===== src/rtl/operand_stack_pkg.sv =====
//------------------------------------------------------------------------------
// Module  : operand_stack_pkg
// Brief   : Shared definitions for the CPU operand stack: default geometry,
//           error-flag bit positions and the push/pop operation decode.
// Revision: 1.0 - initial release
//------------------------------------------------------------------------------
`default_nettype none

package operand_stack_pkg;

  // Default geometry shared with the CPU control
  localparam int DEF_WIDTH   = 8;
  localparam int DEF_DEPTH   = 16;

  // Error-flag vector layout
  localparam int ERR_W       = 2;
  localparam int ERR_OVF_BIT = 0;
  localparam int ERR_UDF_BIT = 1;

  // Operation requested in a cycle, encoded as {push, pop}
  typedef enum logic [1:0] {
    OP_IDLE    = 2'b00,
    OP_POP     = 2'b01,
    OP_PUSH    = 2'b10,
    OP_REPLACE = 2'b11
  } stack_op_e;

  function automatic stack_op_e decode_op(input logic push, input logic pop);
    return stack_op_e'({push, pop});
  endfunction

endpackage

`default_nettype wire


===== src/rtl/stack_mem.sv =====
//------------------------------------------------------------------------------
// Module  : stack_mem
// Brief   : Operand-stack storage: register array with one synchronous write
//           port and two combinational read ports (top and second entry).
//           Contents are not reset.
// Revision: 1.0 - initial release
//------------------------------------------------------------------------------
`default_nettype none

module stack_mem
  import operand_stack_pkg::*;
#(
  parameter int WIDTH = DEF_WIDTH,
  parameter int DEPTH = DEF_DEPTH,
  parameter int AW    = $clog2(DEPTH)
) (
  input  logic             clk,
  input  logic             we,
  input  logic [AW-1:0]    waddr,
  input  logic [WIDTH-1:0] wdata,
  input  logic [AW-1:0]    raddr_top,
  input  logic [AW-1:0]    raddr_next,
  output logic [WIDTH-1:0] rdata_top,
  output logic [WIDTH-1:0] rdata_next
);

  logic [WIDTH-1:0] r_mem [DEPTH];

  // Single write port; storage deliberately has no reset
  always_ff @(posedge clk) begin
    if (we) begin
      r_mem[waddr] <= wdata;
    end
  end

  assign rdata_top  = r_mem[raddr_top];
  assign rdata_next = r_mem[raddr_next];

endmodule

`default_nettype wire


===== src/rtl/operand_stack.sv =====
//------------------------------------------------------------------------------
// Module  : operand_stack
// Brief   : LIFO operand stack with simultaneous push/pop (replace-top),
//           saturating stack pointer and overflow/underflow flags.
//           Macro STACK_ERR_LATCH_EN: when defined the error flags are sticky
//           until clr_err; otherwise they are single-cycle pulses.
// Revision: 1.0 - initial release
//------------------------------------------------------------------------------
`default_nettype none

module operand_stack
  import operand_stack_pkg::*;
#(
  parameter int WIDTH = DEF_WIDTH,
  parameter int DEPTH = DEF_DEPTH
) (
  input  logic                     clk,
  input  logic                     reset,
  input  logic                     push,
  input  logic                     pop,
  input  logic [WIDTH-1:0]         data_in,
  input  logic                     clr_err,
  output logic [WIDTH-1:0]         data_out,
  output logic [WIDTH-1:0]         next_out,
  output logic [$clog2(DEPTH):0]   count,
  output logic                     full,
  output logic                     empty,
  output logic                     overflow,
  output logic                     underflow
);

  localparam int               AW         = $clog2(DEPTH);
  localparam logic [AW:0]      C_FULL_CNT = (AW+1)'(DEPTH);
  localparam logic [AW:0]      C_ONE      = (AW+1)'(1);
  localparam logic [AW:0]      C_TWO      = (AW+1)'(2);

  logic [AW:0]       r_sp;
  logic [AW:0]       w_sp_nxt;
  logic [ERR_W-1:0]  r_err;
  logic [ERR_W-1:0]  w_err;
  logic              w_we;
  logic              w_mem_we;
  logic [AW-1:0]     w_waddr;
  logic [AW-1:0]     w_top_addr;
  logic [AW-1:0]     w_next_addr;
  logic [WIDTH-1:0]  w_rd_top;
  logic [WIDTH-1:0]  w_rd_next;
  logic              w_full;
  logic              w_empty;
  stack_op_e         w_op;

  assign w_op        = decode_op(push, pop);
  assign w_full      = (r_sp == C_FULL_CNT);
  assign w_empty     = (r_sp == '0);
  // When sp is 0 or 1 these wrap to a legal index; the outputs are masked
  assign w_top_addr  = AW'(r_sp - C_ONE);
  assign w_next_addr = AW'(r_sp - C_TWO);

  // Next stack pointer, write request and error detection
  always_comb begin
    w_sp_nxt = r_sp;
    w_we     = 1'b0;
    w_waddr  = r_sp[AW-1:0];
    w_err    = '0;
    case (w_op)
      OP_PUSH: begin
        if (!w_full) begin
          w_we     = 1'b1;
          w_sp_nxt = r_sp + C_ONE;
        end else begin
          w_err[ERR_OVF_BIT] = 1'b1;
        end
      end
      OP_POP: begin
        if (!w_empty) begin
          w_sp_nxt = r_sp - C_ONE;
        end else begin
          w_err[ERR_UDF_BIT] = 1'b1;
        end
      end
      OP_REPLACE: begin
        w_we = 1'b1;
        if (!w_empty) begin
          w_waddr = w_top_addr;
        end else begin
          // Nothing to replace: behaves as a push but still flags underflow
          w_sp_nxt           = C_ONE;
          w_err[ERR_UDF_BIT] = 1'b1;
        end
      end
      default: ;
    endcase
  end

  // A push coinciding with an active reset must not land in storage
  assign w_mem_we = w_we & reset;

  // Stack pointer register
  always_ff @(posedge clk or negedge reset) begin
    if (!reset) begin
      r_sp <= '0;
    end else begin
      r_sp <= w_sp_nxt;
    end
  end

`ifdef STACK_ERR_LATCH_EN
  // Sticky error flags: a new error beats a simultaneous clear
  always_ff @(posedge clk or negedge reset) begin
    if (!reset) begin
      r_err <= '0;
    end else begin
      r_err <= w_err | (r_err & {ERR_W{~clr_err}});
    end
  end
`else
  logic w_unused_clr_err;
  assign w_unused_clr_err = clr_err;

  // Error flags pulse for one cycle after the offending edge
  always_ff @(posedge clk or negedge reset) begin
    if (!reset) begin
      r_err <= '0;
    end else begin
      r_err <= w_err;
    end
  end
`endif

  stack_mem #(
    .WIDTH (WIDTH),
    .DEPTH (DEPTH),
    .AW    (AW)
  ) u_stack_mem (
    .clk        (clk),
    .we         (w_mem_we),
    .waddr      (w_waddr),
    .wdata      (data_in),
    .raddr_top  (w_top_addr),
    .raddr_next (w_next_addr),
    .rdata_top  (w_rd_top),
    .rdata_next (w_rd_next)
  );

  assign data_out  = w_empty       ? '0 : w_rd_top;
  assign next_out  = (r_sp < C_TWO) ? '0 : w_rd_next;
  assign count     = r_sp;
  assign full      = w_full;
  assign empty     = w_empty;
  assign overflow  = r_err[ERR_OVF_BIT];
  assign underflow = r_err[ERR_UDF_BIT];

endmodule

`default_nettype wire


===== config.mk =====
export PLATFORM = ihp-sg13g2
export DESIGN_NAME = operand_stack
export DESIGN_NICKNAME = d
export VERILOG_FILES = /design/src/rtl/operand_stack_pkg.sv /design/src/rtl/stack_mem.sv /design/src/rtl/operand_stack.sv
export SDC_FILE = /design/constraint.sdc
export NUM_CORES = 1
export LEC_CHECK = 0
export ABC_AREA = 1
export BUFFER_PORTS_ARGS = -buffer_cell sg13g2_buf_2
export CORE_ASPECT_RATIO = 0.9
export CORE_MARGIN = 20
export CORE_UTILIZATION = 45
export DETAILED_ROUTE_END_ITERATION = 7
export GPL_TIMING_DRIVEN = 0
export HOLD_SLACK_MARGIN = 0.1
export SLEW_MARGIN = 25
export SYNTH_ARGS = -nofsm -noshare
export SYNTH_HDL_FRONTEND = slang
export SYNTH_SLANG_ARGS = --single-unit

===== constraint.sdc =====
create_clock -name clk -period 1.9 [get_ports clk]
set_input_delay 0 -clock clk [delete_from_list [all_inputs] [get_ports clk]]
set_output_delay 0 -clock clk [all_outputs]
set_load 0.03 [all_outputs]

==> impl_metrics.prom, run 1 <==
# TYPE chip_impl_metric gauge
chip_impl_metric{name="drive_gt1_share",unit="%"} 19.7
chip_impl_metric{name="area_growth_syn_to_layout",unit="%"} 34.5
chip_impl_metric{name="port-buffer-count",unit=""} 28
chip_impl_metric{name="first_global_vias",unit=""} 8583
chip_impl_metric{name="max-clock-path-buffers",unit=""} 3
chip_impl_metric{name="placementRows",unit=""} 44
chip_impl_metric{name="detailedPlace.worstSlack",unit="ps"} -687
chip_impl_metric{name="setup_viol",unit=""} 0
chip_impl_metric{name="gp_routability_congestion",unit=""} 0.579
chip_impl_metric{name="cellLeakagePower",unit="nW"} 884
chip_impl_metric{name="fp.dieArea",unit="um^2"} 48300
chip_impl_metric{name="grt_overflow_total",unit=""} 0
chip_impl_info{name="critical_path.endpoint_type",value="output port"} 1
chip_impl_metric{name="routed_wirelength",unit="um"} 48900
chip_impl_metric{name="latest_clock_arrival_within_the_worst_skew_pair",unit="ps"} 380
chip_impl_metric{name="finalClockSkew",unit="ps"} 10.7
chip_impl_metric{name="p_int",unit="mW"} 11.0
chip_impl_metric{name="endpoint_arrival_time_on_the_critical_path",unit="ps"} 1870
chip_impl_metric{name="netlist_instances",unit=""} 1058
chip_impl_metric{name="power_switching",unit="mW"} 6.34
chip_impl_metric{name="drv.max_cap_violation_count",unit=""} 0
chip_impl_metric{name="clock_power_share",unit="%"} 20.8
chip_impl_metric{name="design.core.area",unit="um^2"} 31500
chip_impl_metric{name="antenna_violations_before_repair",unit=""} 0
chip_impl_info{name="ys.flop_type",value="sg13g2_dfrbpq_1"} 1
chip_impl_metric{name="cts_htree_levels",unit=""} 5
chip_impl_metric{name="path_buf_inv",unit=""} 6
chip_impl_metric{name="metal3WireLength",unit="um"} 22800
chip_impl_metric{name="clkSinkCount",unit=""} 135
chip_impl_info{name="clock-root-buffer",value="sg13g2_buf_8"} 1
chip_impl_metric{name="vdd_drop_max",unit="V"} 0.0193
chip_impl_metric{name="routed_via_count_divided_by_cell_count",unit=""} 6.64
chip_impl_metric{name="detail_route.first_pass.iterations",unit=""} 5
chip_impl_metric{name="timing.critical_path.required",unit="ps"} 1900
chip_impl_info{name="outcome",value="finished with violations"} 1
chip_impl_metric{name="floorplan.initialDensity",unit="%"} 46.2
chip_impl_metric{name="share_comb_of_total_power",unit="%"} 45.3
chip_impl_info{name="hold_path.class",value="input port to async pin"} 1
chip_impl_metric{name="clk_pin_slew",unit="ps"} 20
chip_impl_info{name="path_cells",value="buf_8 -> buf_8 -> xnor2_1 -> buf_1 -> buf_1 -> buf_8 -> a21oi_1 -> nand3b_1 -> nand3_1 -> a21oi_2 -> buf_8"} 1
chip_impl_info{name="family_of_cells_with_the_greatest_summed_delay_on_the_critical_path",value="buffers and inverters"} 1
chip_impl_metric{name="sum_of_net_half_perimeters_after_detailed_placement",unit="um"} 36200
chip_impl_metric{name="maxSlewHeadroom",unit="%"} 83.8
chip_impl_metric{name="tightestPinTransition",unit="ps"} 405
chip_impl_info{name="tritoncts",value="done"} 1
chip_impl_metric{name="synth-seq-cells",unit=""} 135
chip_impl_info{name="mostFrequentLayoutCells",value="252 x sg13g2_nand2_1, 166 x sg13g2_nand3_1, 131 x sg13g2_dfrbpq_1"} 1
chip_impl_info{name="launching_element_type_of_the_critical_path",value="flip-flop"} 1
chip_impl_metric{name="postSynthAreaPerCell",unit="um^2"} 13.7
chip_impl_metric{name="die_w",unit="um"} 230
chip_impl_info{name="cell_type_of_the_slowest_stage_on_the_worst_timing_path",value="sg13g2_dfrbpq_2"} 1
chip_impl_metric{name="tritoncts_buffers",unit=""} 49
chip_impl_metric{name="power_density",unit="nW/um^2"} 885
chip_impl_info{name="top_layer_used",value="Metal5"} 1
chip_impl_info{name="violations_in_the_final_reports",value="fanout limit"} 1
chip_impl_info{name="cpMostUsedCell",value="sg13g2_buf_8"} 1
chip_impl_metric{name="ant_nets",unit=""} 0
chip_impl_metric{name="n_fill_cell",unit=""} 1679
chip_impl_metric{name="number_of_antenna_cells_inserted",unit=""} 0
chip_impl_metric{name="timing_hold_violations_final",unit=""} 0
chip_impl_metric{name="syn-cell-area",unit="um^2"} 14500
chip_impl_info{name="critPathKind",value="flip-flop to output port"} 1
chip_impl_metric{name="max_fanout_violation_count",unit=""} 1
chip_impl_metric{name="max_freq",unit="GHz"} 0.535
chip_impl_metric{name="layout_setup_ws",unit="ps"} 29.4
chip_impl_info{name="leading_cell_type_in_the_layout_fill_and_taps_excluded",value="sg13g2_nand2_1"} 1
chip_impl_metric{name="worst_path_largest_cell_delay",unit="ps"} 200
chip_impl_metric{name="count_of_boundary_i_o_pins",unit=""} 38
chip_impl_metric{name="post-route-drc-count",unit=""} 0
chip_impl_metric{name="grt_first_pass_wirelength",unit="um"} 68800
chip_impl_metric{name="synth_cell_type_count",unit=""} 27
chip_impl_metric{name="wl_metal2",unit="um"} 19400
chip_impl_metric{name="power.share.sequential",unit="%"} 33.9
chip_impl_metric{name="report.final.slew_viol_count",unit=""} 0
chip_impl_metric{name="fin_crit_sh",unit="%"} 98.5
chip_impl_metric{name="finalHoldWorstSlack",unit="ps"} 184
chip_impl_metric{name="final_period_minus_worst_setup_slack",unit="ps"} 1870
chip_impl_metric{name="vias",unit=""} 9254
chip_impl_metric{name="grt_start_max_net_pins",unit=""} 17
chip_impl_metric{name="initialDrtViolationCount",unit=""} 962
chip_impl_metric{name="synth.yosys.seq_area_share",unit="%"} 45.5
chip_impl_metric{name="wl_per_cell",unit="um"} 35.1
chip_impl_metric{name="yosys_warnings",unit=""} 1
chip_impl_metric{name="fin_nets",unit=""} 1402
chip_impl_metric{name="detailroute.wirelength.metal4",unit="um"} 5910
chip_impl_metric{name="biggest_fanout_along_the_worst_timing_path",unit=""} 8
chip_impl_metric{name="power.switching_fraction",unit="%"} 36.6
chip_impl_metric{name="dieHeight",unit="um"} 211
chip_impl_metric{name="groute.usage.overall",unit="%"} 13.2
chip_impl_metric{name="tap_cells",unit=""} 0
-- layout make-up --
cell class / count / area [um^2] / area share [%]
plain buffers: 91 / 1050 / 5.38
clock buffers: 49 / 1500 / 7.69
clock inverters: 7 / 38.1 / 0.195
inverters: 51 / 308 / 1.58
multi-input cells: 779 / 6930 / 35.4
flip-flops and latches: 135 / 6620 / 33.8
tie cells: 128 / 929 / 4.75
repair buffers: 154 / 2180 / 11.2
-- synthesized netlist by cell type (7+ instances only) --
| cell type | count | share of area [%] |
|---|---|---|
| sg13g2_buf_1 | 53 | 2.6 |
| sg13g2_nand3_1 | 166 | 10 |
| sg13g2_a21oi_1 | 69 | 4.3 |
| sg13g2_buf_4 | 10 | 1.0 |
| sg13g2_nor2b_1 | 34 | 2.1 |
| sg13g2_nand2_1 | 256 | 13 |
| sg13g2_dfrbpq_1 | 135 | 45 |
| sg13g2_nand2_2 | 12 | 0.90 |
| sg13g2_buf_2 | 25 | 1.6 |
| sg13g2_a22oi_1 | 72 | 5.4 |
| sg13g2_nor2_2 | 7 | 0.52 |
| sg13g2_inv_1 | 49 | 1.8 |
| sg13g2_nor3_1 | 38 | 2.4 |
| sg13g2_o21ai_1 | 41 | 2.6 |
| sg13g2_nor2_1 | 53 | 2.6 |
| sg13g2_nand3b_1 | 8 | 0.70 |
-- power by group through the flow --
stage	clock (mW)	combinational (mW)	sequential, mW
4_1_cts	3.61	6.82	5.84
6_report	3.60	7.84	5.87
3_5_place_dp	0	5.83	5.86
5_1_grt	3.75	8.22	5.94
3_3_place_gp	0	5.48	5.85
2_1_floorplan	0	3.53	5.62
-- what timing repair did --
item / 4_1_cts / 5_1_grt
setup endpoints to repair: 144 / 141
pin swaps: 23 / 28
hold buffers: 12 / 0
endpoints found under the hold margin: 56 / 0
resized for setup: 175 / 83
setup buffers: 12 / 20
-- worst paths after layout --
path / from / endpoint / slack, ps / cells after the start
setup / recovery: count[1] / next_out[2] / 30 / 11
hold / removal: reset / r_err[1] / 180 / 2
setup reg to reg: count[2] / u_stack_mem.r_mem[7][3] / 60 / 14
hold reg to reg: u_stack_mem.r_mem[13][5] / u_stack_mem.r_mem[13][5] / 310 / 2
max in group asynchronous: reset / count[2] / 1450 / 3
min in group clk: pop / count[1] / 240 / 5
-- cell families after synthesis --
family	synth area share [%]
other	0.0499
XOR/XNOR	0.699
buffers and inverters	7.81
flip-flops	45.5
AND/OR/NAND/NOR	32.9
AO/OA/AOI/OAI	13.0
-- sequential cells by signal, indices dropped and copies added, names as in the netlist --
name and count:
u_stack_mem.r_mem 128, r_err 2, count 5
-- through the flow --
step | util (%) | instance area, um^2 | total power [mW] | instances | setup TNS [ps]
floorplan | - | 15500 | 9.15 | 1185 | 0
global placement | 50.0 | 15700 | 11.3 | 1213 | 0
detailed placement | 51.9 | 16300 | 11.7 | 1295 | -58640
CTS | 60.1 | 18900 | 16.3 | 1375 | -38.2
global route | 62.2 | 19600 | 17.9 | 1394 | -310
finish | 62.2 | 19600 | 17.3 | 1394 | 0
-- layer usage --
| metal | track usage [%] | vias up |
|---|---|---|
| Metal5 | 0.182 | - |
| Metal3 | 23.3 | 767 |
| Metal2 | 28.3 | 4157 |
| Metal4 | 1.32 | 82 |
| Metal1 | - | 4248 |
-- worst reg2reg max path, delay by kind of cell (launching register included) --
kind / cells / stage delay, ps
buf+inv: 7 / 800
compound gates: 1 / 170
xor+xnor: 1 / 160
simple gates: 5 / 410
flops: 1 / 200
No activity file was read; power rests on OpenSTA's default activity.
==> run 2, diff against run 1 <==
Settings changed: CORE_UTILIZATION 45 to 67, PLACE_DENSITY from default to 0.88, SYNTH_HIERARCHICAL from default to 1.
==> run 2 against run 1 <==
  * The run ends with fanout limit, setup timing unresolved
  * Global-route usage increased by 6.4 points
  * Die area decreased by 23%
  * First-iteration DRC count increased to 2.6 times the previous value
  * Sequential cell count unchanged
  * Sequential power increased by 1%
  * Routed wire length increased by 38%
  * Synthesized cell count increased by 16%
  * Setup slack got worse by 300 ps
  * Critical path depth increased by 4
  * Area after synthesis increased by 7.1%
  * Hold slack improved by 53 ps
  * Register-to-register slack got worse by 300 ps
  * Critical path type unchanged
  * Largest power group unchanged
  * Highest routed layer unchanged
==> impl_metrics.prom, run 2 <==
# TYPE chip_impl_metric gauge
chip_impl_metric{name="yosys_warnings",unit=""} 4
chip_impl_info{name="synth_common_cells",value="405 x sg13g2_nand2_1, 204 x sg13g2_nand3_1, 140 x sg13g2_o21ai_1"} 1
chip_impl_metric{name="power_density",unit="nW/um^2"} 1090
chip_impl_metric{name="netlist_instances",unit=""} 1229
chip_impl_metric{name="placementRows",unit=""} 37
chip_impl_metric{name="n_fill_cell",unit=""} 325
chip_impl_metric{name="sum_of_net_half_perimeters_after_detailed_placement",unit="um"} 33600
chip_impl_metric{name="final_period_minus_worst_setup_slack",unit="ps"} 2170
chip_impl_metric{name="report.final.slew_viol_count",unit=""} 0
chip_impl_metric{name="timing_hold_violations_final",unit=""} 0
chip_impl_info{name="launching_element_type_of_the_critical_path",value="flip-flop"} 1
chip_impl_metric{name="metal3WireLength",unit="um"} 23100
chip_impl_metric{name="setup_viol",unit=""} 145
chip_impl_info{name="grt_setup_unrepaired",value="yes"} 1
chip_impl_metric{name="maxSlewHeadroom",unit="%"} 84.1
chip_impl_info{name="family_of_cells_with_the_greatest_summed_delay_on_the_critical_path",value="buffers and inverters"} 1
chip_impl_info{name="leading_cell_type_in_the_layout_fill_and_taps_excluded",value="sg13g2_nand2_1"} 1
chip_impl_metric{name="grt_first_pass_wirelength",unit="um"} 79300
chip_impl_metric{name="syn-cell-area",unit="um^2"} 15600
chip_impl_metric{name="grt_overflow_total",unit=""} 0
chip_impl_metric{name="biggest_fanout_along_the_worst_timing_path",unit=""} 6
chip_impl_metric{name="die_w",unit="um"} 201
chip_impl_metric{name="tritoncts_buffers",unit=""} 49
chip_impl_metric{name="floorplan.initialDensity",unit="%"} 69.5
chip_impl_metric{name="antenna_violations_before_repair",unit=""} 0
chip_impl_info{name="outcome",value="finished with violations"} 1
chip_impl_metric{name="vdd_drop_max",unit="V"} 0.0566
chip_impl_metric{name="detail_route.first_pass.iterations",unit=""} 6
chip_impl_metric{name="synth_simple_gate_area_share",unit="%"} 37.0
chip_impl_info{name="path_cells",value="buf_1 -> xnor2_1 -> buf_4 -> buf_16 -> buf_16 -> buf_16 -> buf_8 -> nand2_1 -> nand3_1 -> nand3_1 -> nand2_1 -> nand2_1 -> nand2_1 -> nor2b_2 -> buf_8"} 1
chip_impl_metric{name="postSynthAreaPerCell",unit="um^2"} 12.7
chip_impl_metric{name="tap_cells",unit=""} 0
chip_impl_metric{name="max_fanout_violation_count",unit=""} 1
chip_impl_metric{name="grt_start_max_net_pins",unit=""} 17
chip_impl_info{name="yosys.area.top_type",value="sg13g2_dfrbpq_1"} 1
chip_impl_metric{name="detailedPlace.worstSlack",unit="ps"} -419
chip_impl_metric{name="layout_setup_ws",unit="ps"} -266
chip_impl_info{name="synth_area_leaders",value="sg13g2_dfrbpq_1 42%, sg13g2_nand2_1 19%, sg13g2_nand3_1 12%, sg13g2_o21ai_1 8.2%, sg13g2_inv_1 4.6%"} 1
chip_impl_metric{name="synth.yosys.seq_area_share",unit="%"} 42.5
chip_impl_metric{name="wl_metal2",unit="um"} 23300
chip_impl_metric{name="cellLeakagePower",unit="nW"} 341
chip_impl_info{name="synth_most_common_cell",value="sg13g2_nand2_1"} 1
chip_impl_metric{name="synth-seq-cells",unit=""} 135
chip_impl_metric{name="fp.dieArea",unit="um^2"} 37100
chip_impl_metric{name="gp_routability_congestion",unit=""} 0.590
chip_impl_info{name="hold_path.class",value="input port to flip-flop"} 1
chip_impl_metric{name="clkSinkCount",unit=""} 135
chip_impl_info{name="tritoncts",value="done"} 1
chip_impl_metric{name="detailroute.wirelength.metal4",unit="um"} 17800
chip_impl_metric{name="routed_wirelength",unit="um"} 67700
chip_impl_metric{name="gr-usage-metal3",unit="%"} 28.2
chip_impl_metric{name="vias",unit=""} 12700
chip_impl_metric{name="post-route-drc-count",unit=""} 0
chip_impl_metric{name="dieHeight",unit="um"} 185
chip_impl_info{name="combinational_family_with_the_most_area_after_synthesis",value="simple AND/OR/NAND/NOR gates"} 1
chip_impl_metric{name="cts_htree_levels",unit=""} 5
chip_impl_metric{name="groute.usage.overall",unit="%"} 19.5
chip_impl_metric{name="metal2_usage",unit="%"} 45.6
chip_impl_info{name="regMostFlops",value="u_stack_mem/r_mem"} 1
chip_impl_metric{name="drive_gt1_share",unit="%"} 18.4
chip_impl_metric{name="flip_flop_count_of_the_largest_register_after_layout",unit=""} 128
chip_impl_metric{name="wl_per_cell",unit="um"} 41.1
chip_impl_metric{name="placedInstanceArea",unit="um^2"} 17400
chip_impl_info{name="cpMostUsedCell",value="sg13g2_nand2_1"} 1
chip_impl_info{name="cell_type_of_the_slowest_stage_on_the_worst_timing_path",value="sg13g2_xnor2_1"} 1
chip_impl_metric{name="count_of_boundary_i_o_pins",unit=""} 38
chip_impl_info{name="busiest_layer",value="Metal2"} 1
chip_impl_metric{name="ant_nets",unit=""} 0
chip_impl_info{name="mostFrequentLayoutCells",value="385 x sg13g2_nand2_1, 204 x sg13g2_nand3_1, 140 x sg13g2_o21ai_1"} 1
chip_impl_metric{name="muxShareOfSynthArea",unit="%"} 0
chip_impl_info{name="ys.flop_type",value="sg13g2_dfrbpq_1"} 1
chip_impl_metric{name="tightestPinTransition",unit="ps"} 399
chip_impl_metric{name="numPlacedInstances",unit=""} 1466
chip_impl_info{name="critPathKind",value="flip-flop to output port"} 1
chip_impl_metric{name="area_growth_syn_to_layout",unit="%"} 36.7
chip_impl_metric{name="finalClockSkew",unit="ps"} 10.1
chip_impl_metric{name="post_layout_nonfiller_instances",unit=""} 1646
chip_impl_metric{name="synth-compound-area-share",unit="%"} 8.99
chip_impl_metric{name="worst_path_largest_cell_delay",unit="ps"} 230
chip_impl_metric{name="design.core.area",unit="um^2"} 22400
chip_impl_metric{name="yosys.area_share.xor_xnor",unit="%"} 0.280
chip_impl_metric{name="post-route-cell-area",unit="um^2"} 21300
chip_impl_metric{name="initialDrtViolationCount",unit=""} 2472
chip_impl_metric{name="synth_cell_type_count",unit=""} 23
chip_impl_metric{name="fin_crit_sh",unit="%"} 114
chip_impl_metric{name="synth_top_area_share",unit="%"} 42.5
chip_impl_metric{name="clk_pin_slew",unit="ps"} 30
chip_impl_info{name="critical_path.endpoint_type",value="output port"} 1
chip_impl_metric{name="max_freq",unit="GHz"} 0.462
chip_impl_metric{name="timing.critical_path.required",unit="ps"} 1900
chip_impl_metric{name="number_of_antenna_cells_inserted",unit=""} 0
chip_impl_metric{name="global_routing_metal4_resource_utilization",unit="%"} 6.11
chip_impl_metric{name="routed_via_count_divided_by_cell_count",unit=""} 7.73
chip_impl_metric{name="fin_nets",unit=""} 1654
chip_impl_metric{name="max-clock-path-buffers",unit=""} 3
chip_impl_metric{name="latest_clock_arrival_within_the_worst_skew_pair",unit="ps"} 380
chip_impl_metric{name="port-buffer-count",unit=""} 36
chip_impl_info{name="violations_in_the_final_reports",value="fanout limit, setup timing"} 1
chip_impl_metric{name="path_buf_inv",unit=""} 7
chip_impl_metric{name="endpoint_arrival_time_on_the_critical_path",unit="ps"} 2170
chip_impl_info{name="clock-root-buffer",value="sg13g2_buf_8"} 1
chip_impl_metric{name="drv.max_cap_violation_count",unit=""} 0
chip_impl_metric{name="first_global_vias",unit=""} 10200
[run 2: cell types whose count changed after synthesis, moves of 56 or more]
| cell | previous run | this run |
|---|---|---|
| sg13g2_a21oi_1 | 69 | 13 |
| sg13g2_a22oi_1 | 72 | 0 |
| sg13g2_inv_1 | 49 | 131 |
| sg13g2_nand2_1 | 256 | 405 |
| sg13g2_o21ai_1 | 41 | 140 |
[run 2: power by group]
group          switching (mW)  total [mW]  internal (mW)
combinational            8.02        13.5           5.43
sequential              0.636        5.93           5.30
clock                    1.26        3.77           2.51
total                    9.92        23.2           13.2
[run 2: layer usage]
layer | vias up | share of wire, %
Metal1 | 4715 | -
Metal2 | 5408 | 34
Metal3 | 2078 | 34
Metal4 | 521 | 26
Metal5 | - | 5.1
[run 2: repair_timing]
action | CTS | global route
setup buffers | 58 | 70
gates resized for setup | 98 | 126
endpoints found under the setup margin | 144 | 145
endpoints found under the hold margin | 64 | 0
pin swaps | 40 | 55
hold buffers | 12 | 0
[run 2: stage by stage]
| step | hold slack (ps) | power (mW) | setup TNS, ps | utilization (%) |
|---|---|---|---|---|
| after floorplan | 97.0 | 11.4 | 0 | - |
| after global placement | 181 | 13.7 | -13820 | 75.0 |
| after detailed placement | 186 | 14.3 | -32990 | 77.4 |
| after CTS | 188 | 19.5 | -162 | 89.7 |
| after global routing | 223 | 23.3 | -26020 | 95.0 |
| final | 237 | 23.2 | -17820 | 95.0 |
[run 2: worst paths after layout]
check	from	to	slack (ps)	cells after the start
max reg2reg	count[0]	u_stack_mem/r_mem[9][2]	-240	17
max	count[1]	next_out[5]	-270	15
max in group asynchronous	reset	count[0]	1610	2
min in group asynchronous	reset	count[2]	270	2
min	data_in[4]	u_stack_mem/r_mem[9][4]	240	4
min reg2reg	u_stack_mem/r_mem[15][0]	u_stack_mem/r_mem[15][0]	300	2
[run 2: cell families (layout without fill, tap and decap cells)]
kind of cell / count (synthesis) / after routing
AO/OA/AOI/OAI: 154 / 154
XOR/XNOR: 3 / 3
buffers and inverters: 218 / 508
flip-flops: 135 / 135
other: 1 / 128
AND/OR/NAND/NOR: 718 / 718
[run 2: cell type report]
cell class                 count  area (um^2)  area share, %
clock buffer                  49         1500           7.06
sequential                   135         6620           31.1
clock inverter                 7         38.1          0.179
multi-input combinational    875         7340           34.5
buffer                        74         1160           5.47
tie                          128          929           4.36
timing repair buffer         238         2880           13.5
inverter                     140          811           3.81
[run 2: worst min-delay path, stage by stage]
cell,delay [ps]
sg13g2_dlygate4sd3_1,360
sg13g2_buf_2,120
sg13g2_nand2_1,60
sg13g2_o21ai_1,40
==> run 3, diff against run 2 <==
Settings changed: GPL_TIMING_DRIVEN 0 to default.
==> run 3 against run 2 <==
  * Sequential cell count is the same
  * Largest cell class unchanged
  * Count of clock-buffer cells in the layout is the same
  * Global-route usage shrank 5.3 points
  * Largest power group unchanged
  * Cell area shrank 9.5%
  * Maximum frequency grew 13%
  * The run still ends with fanout limit, setup timing unresolved
==> impl_metrics.prom, run 3 (synthesis gave the netlist of run 2 again) <==
# TYPE chip_impl_metric gauge
chip_impl_metric{name="dieHeight",unit="um"} 185
chip_impl_metric{name="vias",unit=""} 10000
chip_impl_metric{name="tightestPinTransition",unit="ps"} 301
chip_impl_metric{name="layout_setup_ws",unit="ps"} -16.8
chip_impl_metric{name="maxSlewHeadroom",unit="%"} 88.0
chip_impl_metric{name="fp.dieArea",unit="um^2"} 37100
chip_impl_metric{name="drive_gt1_share",unit="%"} 13.8
chip_impl_metric{name="final_period_minus_worst_setup_slack",unit="ps"} 1920
chip_impl_metric{name="clkSinkCount",unit=""} 135
chip_impl_metric{name="flip_flop_count_of_the_largest_register_after_layout",unit=""} 128
chip_impl_info{name="cell_type_of_the_slowest_stage_on_the_worst_timing_path",value="sg13g2_dfrbpq_2"} 1
chip_impl_metric{name="groute.usage.overall",unit="%"} 14.3
chip_impl_metric{name="max-clock-path-buffers",unit=""} 3
chip_impl_info{name="grt_setup_unrepaired",value="yes"} 1
chip_impl_metric{name="max_fanout_violation_count",unit=""} 1
chip_impl_metric{name="number_of_antenna_cells_inserted",unit=""} 0
chip_impl_metric{name="port-buffer-count",unit=""} 36
chip_impl_metric{name="die_w",unit="um"} 201
chip_impl_metric{name="vdd_drop_max",unit="V"} 0.0405
chip_impl_metric{name="fin_nets",unit=""} 1541
chip_impl_metric{name="clk_pin_slew",unit="ps"} 30
chip_impl_info{name="hold_path.class",value="input port to flip-flop"} 1
chip_impl_metric{name="endpoint_arrival_time_on_the_critical_path",unit="ps"} 2160
chip_impl_metric{name="ant_nets",unit=""} 0
chip_impl_metric{name="finalClockSkew",unit="ps"} 12.2
chip_impl_info{name="critPathKind",value="flip-flop to flip-flop"} 1
chip_impl_metric{name="initialDrtViolationCount",unit=""} 1231
chip_impl_metric{name="timing_hold_violations_final",unit=""} 0
chip_impl_metric{name="fin_crit_sh",unit="%"} 101
chip_impl_metric{name="floorplan.initialDensity",unit="%"} 69.5
chip_impl_metric{name="setup-tns-final",unit="ps"} -53.9
chip_impl_metric{name="placementRows",unit=""} 37
chip_impl_metric{name="path_buf_inv",unit=""} 6
chip_impl_info{name="outcome",value="finished with violations"} 1
chip_impl_metric{name="grt_first_pass_wirelength",unit="um"} 60100
chip_impl_metric{name="max_freq",unit="GHz"} 0.522
chip_impl_metric{name="tritoncts_buffers",unit=""} 49
chip_impl_metric{name="power_density",unit="nW/um^2"} 985
chip_impl_info{name="regMostFlops",value="u_stack_mem/r_mem"} 1
chip_impl_info{name="family_of_cells_with_the_greatest_summed_delay_on_the_critical_path",value="buffers and inverters"} 1
chip_impl_metric{name="gp_routability_congestion",unit=""} 0.469
chip_impl_metric{name="setup_viol",unit=""} 4
chip_impl_metric{name="cellLeakagePower",unit="nW"} 368
chip_impl_info{name="mostFrequentLayoutCells",value="401 x sg13g2_nand2_1, 204 x sg13g2_nand3_1, 140 x sg13g2_o21ai_1"} 1
chip_impl_metric{name="count_of_boundary_i_o_pins",unit=""} 38
chip_impl_metric{name="worst_path_largest_cell_delay",unit="ps"} 210
chip_impl_info{name="clock-root-buffer",value="sg13g2_buf_8"} 1
chip_impl_info{name="path_cells",value="nor2_2 -> buf_1 -> nand4_1 -> buf_2 -> inv_2 -> nor2_2 -> nand2_1 -> o21ai_1 -> inv_2 -> nand2_1 -> inv_1 -> nand2_2 -> buf_1 -> nand2_1 -> o21ai_1"} 1
chip_impl_info{name="tritoncts",value="done"} 1
chip_impl_info{name="cpMostUsedCell",value="sg13g2_nand2_1"} 1
chip_impl_metric{name="wl_per_cell",unit="um"} 28.8
chip_impl_metric{name="latest_clock_arrival_within_the_worst_skew_pair",unit="ps"} 380
chip_impl_metric{name="grt_overflow_total",unit=""} 0
chip_impl_info{name="launching_element_type_of_the_critical_path",value="flip-flop"} 1
chip_impl_info{name="leading_cell_type_in_the_layout_fill_and_taps_excluded",value="sg13g2_nand2_1"} 1
chip_impl_info{name="critical_path.endpoint_type",value="flip-flop"} 1
chip_impl_metric{name="area_growth_syn_to_layout",unit="%"} 23.8
chip_impl_metric{name="drv.max_cap_violation_count",unit=""} 0
chip_impl_metric{name="n_fill_cell",unit=""} 709
chip_impl_metric{name="tap_cells",unit=""} 0
chip_impl_metric{name="timing.critical_path.required",unit="ps"} 2140
chip_impl_metric{name="layout.core_utilization",unit="%"} 86.0
chip_impl_metric{name="biggest_fanout_along_the_worst_timing_path",unit=""} 8
chip_impl_metric{name="routed_wirelength",unit="um"} 44100
chip_impl_metric{name="antenna_violations_before_repair",unit=""} 0
chip_impl_metric{name="grt_start_max_net_pins",unit=""} 17
chip_impl_metric{name="sum_of_net_half_perimeters_after_detailed_placement",unit="um"} 27000
chip_impl_metric{name="design.core.area",unit="um^2"} 22400
chip_impl_metric{name="post-route-drc-count",unit=""} 0
chip_impl_metric{name="first_global_vias",unit=""} 8737
chip_impl_metric{name="detail_route.first_pass.iterations",unit=""} 7
chip_impl_metric{name="detailedPlace.worstSlack",unit="ps"} 92.3
chip_impl_info{name="violations_in_the_final_reports",value="fanout limit, setup timing"} 1
chip_impl_metric{name="routed_via_count_divided_by_cell_count",unit=""} 6.55
chip_impl_metric{name="report.final.slew_viol_count",unit=""} 0
chip_impl_metric{name="cts_htree_levels",unit=""} 5
## run 3: final timing paths
check                                    startpoint                       end  slack [ps]  depth (start not counted)
max                                        count[1]   u_stack_mem/r_mem[4][1]         -20                         15
min                                      data_in[0]   u_stack_mem/r_mem[9][0]         190                          4
max reg2reg                                count[1]   u_stack_mem/r_mem[4][1]         -20                         15
min reg2reg                u_stack_mem/r_mem[10][6]  u_stack_mem/r_mem[10][6]         290                          2
max in group asynchronous                     reset                  count[1]        1580                          2
min in group asynchronous                     reset                  r_err[0]         300                          2
## run 3: final cells by class
class | instances | area [um^2] | area share [%]
timing repair buffer | 199 | 2140 | 11.1
clock inverter | 7 | 38.1 | 0.198
multi-input combinational | 875 | 7250 | 37.6
inverter | 140 | 806 | 4.18
sequential | 135 | 6620 | 34.3
clock buffer | 49 | 1500 | 7.80
tie | 128 | 929 | 4.82
## run 3: routing by layer
layer	vias up	wire [um]	share of wire (%)	track usage, %
Metal1	4477	-	-	-
Metal2	4455	18400	42	35.4
Metal3	1052	18300	41	22.3
Metal4	57	7090	16	0.793
Metal5	-	346	0.78	0
## run 3: report_power, final
group	total (mW)	internal [mW]	switching, mW
Combinational	9.61	3.64	5.97
Sequential	5.76	5.30	0.467
Clock	3.62	2.51	1.11
## run 3: worst min-delay path, stage by stage
cell                  delay [ps]
sg13g2_dlygate4sd3_1         360
sg13g2_buf_2                  90
sg13g2_nand2_1                50
sg13g2_o21ai_1                40
## run 3: per-stage QoR
step                hold WS (ps)  std cells  area [um^2]  total power, mW
detailed placement           191       1439        16900             13.5
floorplan                   97.0       1356        16500             11.4
global route                 165       1533        19300             19.8
global placement             192       1439        16900             13.3
CTS                          166       1511        18700             17.4
finish                       195       1533        19300             19.0
## run 3: timing repair
| item | in CTS | in global routing |
|---|---|---|
| hold buffers | 13 | 0 |
| hold endpoints to repair | 84 | 0 |
| pin swaps | 3 | 23 |
| endpoints found under the setup margin | 16 | 133 |
| resized for setup | 34 | 80 |
| setup buffers | 4 | 22 |
| cloned | 0 | 0 |
